## src/rtl/hazard_ctrl.sv

```systemverilog
// rtl/hazard_ctrl.sv - decode-stage hazard/stall controller (optional stats via HAZARD_STATS_EN)
module hazard_ctrl #(
    parameter int         MEM_TIMEOUT = 255,
    parameter logic [3:0] REG_ZERO    = 4'h0
) (
    input  logic        clk,
    input  logic        rst,
    input  logic [3:0]  ifid_rs,
    input  logic [3:0]  ifid_rt,
    input  logic        ifid_uses_rt,
    input  logic        idex_memread,
    input  logic [3:0]  idex_regrd,
    input  logic        branch_taken,
    input  logic        dmem_req,
    input  logic        dmem_ready,
    output logic        pc_write,
    output logic        ifid_write,
    output logic        ifid_flush,
    output logic        idex_flush,
    output logic        exmem_hold,
    output logic        mem_fault,
    output logic [31:0] stall_cnt,
    output logic [31:0] flush_cnt
);

    localparam int WCW = $clog2(MEM_TIMEOUT + 1);
    localparam logic [WCW-1:0] WAIT_LAST = WCW'(MEM_TIMEOUT - 1);

    typedef enum logic [1:0] {
        RUN      = 2'd0,
        MEM_WAIT = 2'd1,
        FAULT    = 2'd2
    } state_t;

    state_t         state;
    logic           branch_pend;
    logic [WCW-1:0] wait_cnt;
    logic           mem_fault_q;

    logic load_use;
    logic mem_block;
    logic branch_any;
    logic hold;
    logic active;

    assign load_use = idex_memread & (idex_regrd != REG_ZERO) &
                      ((idex_regrd == ifid_rs) | (ifid_uses_rt & (idex_regrd == ifid_rt)));
    assign mem_block  = dmem_req & ~dmem_ready;
    assign branch_any = branch_taken | branch_pend;
    assign active     = (state == RUN) | (state == MEM_WAIT);
    // Once in MEM_WAIT only the ready strobe matters; the request is already committed.
    assign hold       = (state == RUN) ? mem_block :
                        (state == MEM_WAIT) ? ~dmem_ready : 1'b0;
    assign mem_fault  = mem_fault_q;

    // Pipeline control outputs: reset, fault, memory hold, branch flush, load-use bubble.
    always_comb begin
        pc_write   = 1'b1;
        ifid_write = 1'b1;
        ifid_flush = 1'b0;
        idex_flush = 1'b0;
        exmem_hold = 1'b0;
        if (rst) begin
            pc_write   = 1'b0;
            ifid_write = 1'b0;
            ifid_flush = 1'b1;
            idex_flush = 1'b1;
        end else if (!active || hold) begin
            pc_write   = 1'b0;
            ifid_write = 1'b0;
            exmem_hold = 1'b1;
        end else if (branch_any) begin
            ifid_flush = 1'b1;
            idex_flush = 1'b1;
        end else if (load_use) begin
            pc_write   = 1'b0;
            ifid_write = 1'b0;
            idex_flush = 1'b1;
        end
    end

    // Controller state, deferred-branch flag, wait timer and sticky fault.
    always_ff @(posedge clk) begin
        if (rst) begin
            state       <= RUN;
            branch_pend <= 1'b0;
            wait_cnt    <= '0;
            mem_fault_q <= 1'b0;
        end else begin
            case (state)
                RUN: begin
                    if (mem_block) begin
                        state    <= MEM_WAIT;
                        wait_cnt <= '0;
                        if (branch_taken) branch_pend <= 1'b1;
                    end else if (branch_any) begin
                        branch_pend <= 1'b0;
                    end
                end
                MEM_WAIT: begin
                    if (!dmem_ready) begin
                        if (branch_taken) branch_pend <= 1'b1;
                        if (wait_cnt == WAIT_LAST) begin
                            state       <= FAULT;
                            mem_fault_q <= 1'b1;
                        end else begin
                            wait_cnt <= wait_cnt + 1'b1;
                        end
                    end else begin
                        if (branch_any) branch_pend <= 1'b0;
                        state    <= RUN;
                        wait_cnt <= '0;
                    end
                end
                FAULT: begin
                    state <= FAULT;
                end
                default: begin
                    state <= RUN;
                end
            endcase
        end
    end

`ifdef HAZARD_STATS_EN
    logic [31:0] stall_q;
    logic [31:0] flush_q;

    // Saturating stall/flush statistics, cleared by reset.
    always_ff @(posedge clk) begin
        if (rst) begin
            stall_q <= '0;
            flush_q <= '0;
        end else begin
            if (active && !pc_write && stall_q != 32'hFFFF_FFFF) stall_q <= stall_q + 32'd1;
            if (ifid_flush && flush_q != 32'hFFFF_FFFF) flush_q <= flush_q + 32'd1;
        end
    end

    assign stall_cnt = stall_q;
    assign flush_cnt = flush_q;
`else
    assign stall_cnt = 32'd0;
    assign flush_cnt = 32'd0;
`endif

endmodule

```

## config.mk

```make
export PLATFORM = asap7
export DESIGN_NAME = hazard_ctrl
export DESIGN_NICKNAME = d
export VERILOG_FILES = /design/src/rtl/hazard_ctrl.sv
export SDC_FILE = /design/constraint.sdc
export NUM_CORES = 1
export LEC_CHECK = 0
export ABC_AREA = 1
export ABC_CLOCK_PERIOD_IN_PS = 360
export BUFFER_PORTS_ARGS = -buffer_cell BUFx3_ASAP7_75t_R
export CELL_PAD_IN_SITES_DETAIL_PLACEMENT = 1
export CELL_PAD_IN_SITES_GLOBAL_PLACEMENT = 2
export CORE_ASPECT_RATIO = 0.75
export CORE_MARGIN = 1
export CORE_UTILIZATION = 26
export CORNER = BC
export DETAILED_ROUTE_END_ITERATION = 8
export PLACE_DENSITY = 0.95
export SKIP_CTS_REPAIR_TIMING = 1
export SLEW_MARGIN = 20
export SYNTH_ARGS = -nofsm -noshare
export SYNTH_HDL_FRONTEND = slang
export SYNTH_SLANG_ARGS = --single-unit
```

## constraint.sdc

```tcl
# times in ps, capacitances in fF
create_clock -name clk -period 360 [get_ports clk]
set_input_delay 18 -clock clk [delete_from_list [all_inputs] [get_ports clk]]
set_output_delay 18 -clock clk [all_outputs]
set_load 10 [all_outputs]
```

==> results of run 1 <==
-- cells by family after synthesis --
| group | after synthesis | synth area share [%] |
|---|---|---|
| other | 1 | 0.237 |
| XOR/XNOR | 8 | 6.96 |
| AO/OA/AOI/OAI | 29 | 17.1 |
| flip-flops | 12 | 19.0 |
| buffers and inverters | 80 | 29.7 |
| AND/OR/NAND/NOR | 48 | 27.0 |
-- flip-flops by register name, summed over array words and instances (netlist names) --
register     count
wait_cnt         8
state            2
branch_pend      1
mem_fault        1
-- routing by layer --
layer	track usage, %	up-vias
M2	7.02	548
M7	0	-
M4	3.06	64
M5	2.35	0
M1	-	477
M3	6.80	100
M6	0	0
-- path summary, 6_finish.rpt --
kind          startpoint          end  slack [ps]
max reg2reg  wait_cnt[3]  wait_cnt[7]         175
min reg2reg    mem_fault    mem_fault          47
min                  rst  wait_cnt[3]           8
max             state[1]   idex_flush         167
-- final cells by class --
| cell class | count | area share [%] |
|---|---|---|
| tie cells | 64 | 13.8 |
| multi-input cells | 85 | 46.4 |
| well taps | 52 | 7.48 |
| flip-flops and latches | 12 | 17.3 |
| clock buffers | 3 | 1.08 |
| repair buffers | 25 | 10.7 |
| inverters | 14 | 3.24 |
-- stage by stage --
| stage | setup WS (ps) | utilization, % | power (uW) | std cells | cell area [um2] |
|---|---|---|---|---|---|
| final | 167 | 29.9 | 171 | 255 | 20.3 |
| after global routing | 158 | 29.9 | 176 | 255 | 20.3 |
| after CTS | 165 | 29.8 | 171 | 254 | 20.2 |
| after detailed placement | 171 | 29.4 | 145 | 251 | 20.0 |
| after global placement | 175 | 29.4 | 144 | 251 | 20.0 |
| after floorplan | 178 | - | 149 | 241 | 21.2 |
-- worst max-delay path, stage by stage (launching register included) --
cell and delay (ps):
DFFHQNx1 57, OAI21x1 17, NOR2x1 15, NOR2x1 18, AOI21x1 12, BUFx3 22
-- placed cells by master, fill, tap and decap left out, drive strengths merged --
cell / Yosys / final
NOR3: 1 / 1
XNOR2: 3 / 3
AND3: 3 / 3
NOR2: 20 / 20
NAND2: 10 / 10
OR3: 1 / 1
OA211: 1 / 1
INV: 14 / 14
AOI21: 9 / 9
XOR2: 5 / 5
NAND3: 3 / 3
OA21: 12 / 12
AND2: 8 / 8
TIELO: 1 / 64
AO21: 2 / 2
BUF: 66 / 28
DFFHQN: 12 / 12
OR2: 2 / 2
OAI21: 5 / 5
-- report_power, final --
part	internal [uW]	total, uW	switching [uW]
clock	11.3	27.4	16.2
combinational	17.8	91.9	74.1
sequential	51.0	51.7	0.686
total	80.0	171	91.0
==> flow_summary_export.csv, run 1 <==
group,metric,value,unit
cts,clk_pin_slew_worst_paths,16,ps
power_and_ir_drop,max-vdd-ir-drop,1.48,mV
placement,hpwl,306,um
timing,fin_skew,1.71,ps
cts,cts.path.max_buffers,2,
logic_synthesis,ys_warn_count,1,
logic_synthesis,synth.area.top_cells,"BUFx2 (26%), DFFHQNx1 (19%), NOR2x1 (7.1%)",
global_routing,grt_usage,3.87,%
cts,numCtsBuffers,3,
logic_synthesis,synth_top_cell_by_area,"BUFx2",
timing,drv_slew,0,
global_routing,grt_pass1_vias,1292,
timing,holdWs,7.86,ps
drt,ant_nets,0,
drt,via_count,1189,
power_and_ir_drop,p_leak,0.0108,uW
setup_path,crit_required,342,ps
setup_path,critical_path_class,"reg -> out",
final_layout,area_growth,9.97,%
logic_synthesis,netlist.area_leader.share,25.7,%
floorplan,die_y,9.29,um
final_layout,multi_input_area,9.40,um2
floorplan,dieWidth,11.7,um
floorplan,coreArea,67.9,um2
logic_synthesis,yosysMostFrequentCell,"BUFx2",
global_routing,grt_pass1_wl,544,um
logic_synthesis,syn-cell-area,18.4,um2
run_status,outcome,"finished clean",
cts,root_buffer,"BUFx2",
drt,drt-total-wl,336,um
floorplan,die-area,109,um2
timing,final-setup-viol-count,0,
drt,wl_m3,135,um
setup_path,setup.worst_path.end_class,"primary output",
timing,timing.final.hold_violations,0,
cts,clock_sinks,12,
final_layout,nets,224,
floorplan,initial_utilization,27.2,%
timing,tightest_slew,72.5,ps
cts,cts_tree,"done",
logic_synthesis,postSynthCellCount,178,
setup_path,cp_max_fo,7,
worst_hold_path,hp-class,"in -> reg",
timing,fin_crit,193,ps
floorplan,rows,26,
logic_synthesis,synthTopCellsByCount,"BUFx2 (65), NOR2x1 (15), DFFHQNx1 (12), INVx1 (12), OA21x2 (12)",
drt,wl_per_cell,1.32,um
drt,viasPerCell,4.66,
timing,setup_tns,0,ps
logic_synthesis,yosysSeqAreaShare,19.0,%
drt,route.detailed.drc,0,
drt,wl_m4,41,um
timing,max_freq,5.19,GHz
drt,first_pass_iters,2,
logic_synthesis,synth_ff_type,"DFFHQNx1",
timing,post-route-period-util,53.5,%
job,cap_viol_max_count,0,
power_and_ir_drop,powerDensity,8440,mW/mm2
final_layout,fill_cells,434,
drt,drt-m2-wl,120,um
floorplan,ioPinCount,89,
setup_path,startpoint_type,"flop",
setup_path,rr_worst_depth,7,
final_layout,drive_above_1_share,34.5,%
drt,drt_iter0_drc,16,
logic_synthesis,syn_avg_cell_area,0.104,um2
final_layout,register_area,3.50,um2
global_routing,grt_max_degree,10,
cts,htree_levels,1,
global_routing,overflow,0,
worst_hold_path,holdPathStages,3,
final_layout,diodes,0,
placement,gp_congestion,0.503,
setup_path,cp.arrival,175,ps
logic_synthesis,ys_types,25,
timing,rsz0062_at_grt,"false",
cts,insertion_delay,30,ps
timing,slew_headroom,77.3,%
placement,numPortBuffers,24,
logic_synthesis,ys_ff_latch,12,
drt,routed.top_layer,"M5",
logic_synthesis,async_flop_share,0,%
(Power assumes the default switching activity.)
==> inputs of run 2 (changes only) <==
- ABC_CLOCK_PERIOD_IN_PS: 360 -> 190
- CORE_UTILIZATION: 26 -> 24
- PLACE_DENSITY: 0.95 -> 0.92
- clock period: 360 -> 190 ps (I/O delays scaled with it)
==> flow_summary_export.csv, run 2 (same netlist as run 1, synthesis figures left out) <==
group,metric,value,unit
timing,holdWs,1.33,ps
setup_path,cp.arrival,172,ps
cts,numCtsBuffers,3,
final_layout,register_area,3.50,um2
power_and_ir_drop,p_total,341,uW
final_layout,nets,233,
final_layout,fill_cells,461,
final_layout,diodes,0,
final_layout,multi_input_area,9.40,um2
setup_path,setup.worst_path.end_class,"primary output",
drt,wl_m3,145,um
placement,numPortBuffers,24,
floorplan,coreArea,73.2,um2
global_routing,grt_max_degree,9,
drt,routed.top_layer,"M5",
drt,wl_m4,30,um
timing,post-route-period-util,95.5,%
drt,route.detailed.drc,0,
timing,timing.final.hold_violations,0,
cts,clock_sinks,12,
cts,cts.path.max_buffers,2,
floorplan,ioPinCount,89,
cts,cts_tree,"done",
placement,hpwl,331,um
timing,slew_headroom,84.2,%
cts,insertion_delay,31,ps
final_layout,layout_commonest_cell,"TIELOx1",
global_routing,grt_usage,3.57,%
drt,first_pass_iters,2,
timing,fin_crit,181,ps
cts,htree_levels,1,
setup_path,startpoint_type,"flop",
worst_hold_path,hp-class,"in -> reg",
final_layout,drive_above_1_share,37.6,%
final_layout,top_regs,"wait_cnt: 8 flops, state: 2 flops",
timing,max_freq,5.51,GHz
floorplan,die-area,116,um2
drt,ant_nets,0,
floorplan,initial_utilization,25.2,%
final_layout,regMostFlops,"wait_cnt",
setup_path,r2r_setup_slack,21,ps
timing,drv_slew,0,
final_layout,area_growth,15.3,%
final_layout,largest_register_ffs,8,
global_routing,overflow,0,
timing,final-setup-viol-count,0,
timing,fin_skew,2.36,ps
global_routing,grt_pass1_vias,1301,
setup_path,crit_end,"idex_flush",
cts,clk_pin_slew_worst_paths,18,ps
placement,gp_congestion,0.513,
global_routing,grt_pass1_wl,542,um
drt,wl_per_cell,1.34,um
drt,viasPerCell,4.63,
power_and_ir_drop,p_leak,0.0121,uW
floorplan,rows,27,
run_status,outcome,"finished clean",
setup_path,reg2reg_from,"state[0]",
drt,drt-m2-wl,124,um
power_and_ir_drop,max-vdd-ir-drop,2.89,mV
drt,drt-total-wl,357,um
setup_path,rr_worst_depth,6,
floorplan,dieWidth,12.1,um
setup_path,reg2reg_to,"wait_cnt[3]",
setup_path,critical_path_class,"reg -> out",
cts,root_buffer,"BUFx2",
setup_path,cp_max_fo,6,
setup_path,crit_required,181,ps
drt,via_count,1236,
floorplan,die_y,9.59,um
job,cap_viol_max_count,0,
setup_path,crit_start,"state[1]",
timing,tightest_slew,50.6,ps
power_and_ir_drop,powerDensity,16100,mW/mm2
drt,drt_iter0_drc,10,
final_layout,final_cell_mix,"TIELOx1 (64), BUFx3 (31), NOR2x1 (15)",
[run 2: worst min-delay path by stage]
| stage | from | end | cells past startpoint |
|---|---|---|---|
| 6_report | branch_taken | branch_pend | 3 |
| 4_1_cts | rst | wait_cnt[3] | 2 |
| 2_1_floorplan | rst | wait_cnt[3] | 1 |
| 3_5_place_dp | rst | wait_cnt[3] | 2 |
| 3_3_place_gp | rst | wait_cnt[3] | 2 |
| 5_1_grt | branch_taken | branch_pend | 3 |
[run 2: layout make-up]
| class | instances | area share, % |
|---|---|---|
| clock buffer | 4 | 1.58 |
| inverter | 14 | 3.09 |
| multi-input combinational | 85 | 44.3 |
| sequential | 12 | 16.5 |
| tap | 54 | 7.41 |
| tie | 64 | 13.2 |
| timing repair buffer | 34 | 14.0 |
[run 2: layer usage]
layer | vias to the layer above | global-route usage, %
M7 | - | 0
M6 | 0 | 0
M5 | 0 | 3.39
M4 | 63 | 1.87
M3 | 97 | 5.74
M2 | 580 | 6.89
M1 | 496 | -
[run 2: worst max-delay path: stages, from the launching register on]
cell and delay (ps):
DFFHQNx1 41, BUFx3 20, OAI21x1 12, NOR2x1 13
NOR2x1 19, AOI21x1 14, BUFx4f 20
[run 2: report_power, final]
part | total [uW] | leakage (uW) | internal, uW | switching, uW
registers | 97.7 | 0.00198 | 96.4 | 1.29
logic | 176 | 0.00990 | 35.1 | 141
clock network | 67.3 | 0.000217 | 33.9 | 33.4
total | 341 | 0.0121 | 165 | 176
[run 2: per-stage QoR]
| step | area (um2) | setup TNS [ps] | setup slack, ps | instances | util [%] |
|---|---|---|---|---|---|
| floorplan | 21.2 | 0 | 11.8 | 241 | - |
| global placement | 20.6 | 0 | 19.7 | 260 | 28.2 |
| detailed placement | 20.6 | 0 | 16.3 | 260 | 28.2 |
| CTS | 21.0 | 0 | 6.91 | 264 | 28.7 |
| global route | 21.2 | -0.232 | -0.232 | 267 | 29.0 |
| finish | 21.2 | 0 | 8.63 | 267 | 29.0 |
==> inputs of run 3 (changes only) <==
- ABC_CLOCK_PERIOD_IN_PS: 190 -> 200
- clock period: 190 -> 200 ps (I/O delays scaled with it)
==> flow_summary_export.csv, run 3 (same netlist as run 1, synthesis figures left out) <==
group,metric,value,unit
worst_hold_path,hp-class,"in -> reg",
final_layout,fill_cells,448,
timing,final-setup-viol-count,0,
cts,clock_sinks,12,
timing,slew_headroom,84.6,%
final_layout,top_regs,"wait_cnt: 8 flops, state: 2 flops",
final_layout,layoutNonFillerInstCount,262,
drt,drt-total-wl,341,um
drt,route.detailed.drc,0,
placement,dp_slack,21.9,ps
global_routing,grt_usage,3.51,%
placement,gp_congestion,0.516,
timing,fin_crit,180,ps
timing,setup_tns,0,ps
floorplan,rows,27,
setup_path,startpoint_type,"flop",
cts,htree_levels,1,
run_status,outcome,"finished clean",
floorplan,ioPinCount,89,
timing,post-route-period-util,90.2,%
drt,via_count,1206,
timing,drv_slew,0,
setup_path,crit_required,190,ps
cts,clk_pin_slew_worst_paths,16,ps
drt,viasPerCell,4.60,
final_layout,layout_commonest_cell,"TIELOx1",
cts,root_buffer,"BUFx2",
floorplan,die-area,116,um2
floorplan,initial_utilization,25.2,%
worst_hold_path,holdPathStages,3,
global_routing,grt_pass1_vias,1334,
power_and_ir_drop,max-vdd-ir-drop,2.85,mV
final_layout,final_cell_mix,"TIELOx1 (64), BUFx3 (28), NOR2x1 (15)",
placement,post-place-cells,257,
floorplan,coreArea,73.2,um2
timing,setup_ws,19.5,ps
cts,numCtsBuffers,3,
global_routing,grt_max_degree,9,
setup_path,critical_path_class,"reg -> out",
cts,cts_tree,"done",
placement,hpwl,318,um
cts,cts.path.max_buffers,2,
floorplan,die_y,9.59,um
setup_path,setup.worst_path.end_class,"primary output",
final_layout,largest_register_ffs,8,
timing,tightest_slew,49.1,ps
timing,max_freq,5.54,GHz
drt,first_pass_iters,2,
drt,wl_per_cell,1.30,um
drt,ant_nets,0,
timing,fin_skew,1.68,ps
power_and_ir_drop,powerDensity,14900,mW/mm2
setup_path,rr_worst_depth,7,
final_layout,diodes,0,
drt,drt_iter0_drc,18,
setup_path,cp_max_fo,6,
final_layout,postLayoutCoreUtil,28.3,%
setup_path,cp.arrival,170,ps
timing,timing.final.hold_violations,0,
final_layout,drive_above_1_share,36.1,%
global_routing,overflow,0,
job,cap_viol_max_count,0,
power_and_ir_drop,p_leak,0.0114,uW
final_layout,regMostFlops,"wait_cnt",
final_layout,area_growth,12.6,%
final_layout,nets,229,
cts,insertion_delay,30,ps
global_routing,grt_pass1_wl,534,um
timing,rsz0062_at_grt,"false",
placement,numPortBuffers,24,
floorplan,dieWidth,12.1,um
## run 3: cell types whose count changed in the layout (fill, tap and decap cells not counted), sizes merged
cell and delta:
BUF -5
## run 3: final timing paths
check                      to  slack, ps    startpoint
setup reg to reg  wait_cnt[7]         28   wait_cnt[2]
hold reg to reg     mem_fault         46     mem_fault
setup / recovery   idex_flush         20      state[1]
hold / removal    branch_pend          4  branch_taken
## run 3: metrics by stage
| step | hold WS (ps) | instance area [um2] | power (uW) |
|---|---|---|---|
| 6_report | 3.96 | 20.7 | 310 |
| 5_1_grt | 2.51 | 20.7 | 319 |
| 4_1_cts | -13.1 | 20.6 | 309 |
| 3_5_place_dp | 21.5 | 20.4 | 261 |
| 3_3_place_gp | 21.2 | 20.4 | 261 |
| 2_1_floorplan | 4.73 | 21.2 | 268 |
## run 3: where the power goes
part           total [uW]  internal (uW)  leakage (uW)  switching, uW
registers            93.0           91.8       0.00198           1.25
logic                 167           33.1       0.00925            134
clock network        50.0           20.3      0.000130           29.7
total                 310            145        0.0114            164
## run 3: routing by layer
metal,part of all wire [%],vias to the layer above,wire length [um],global-route usage [%]
M1,-,487,-,-
M2,36,561,122,7.05
M3,38,94,130,5.54
M4,7.9,64,27,1.26
M5,18,0,61,3.80
M6,0,0,0,0
M7,0,-,0,0
## run 3: worst max-delay path, stage by stage (launching register included)
cell and delay (ps):
DFFHQNx1 41, BUFx3 20, OAI21x1 12, NOR2x1 13
NOR2x1 18, AOI21x1 12, BUFx3 22
## run 3: layout make-up
type	instances	area, um2	share of cell area [%]
Multi-Input combinational cell	85	9.40	45.3
Sequential cell	12	3.50	16.9
Tie cell	64	2.80	13.5
Timing Repair Buffer	30	2.60	12.5
Tap cell	54	1.57	7.59
Inverter	14	0.656	3.16
Clock buffer	3	0.219	1.05
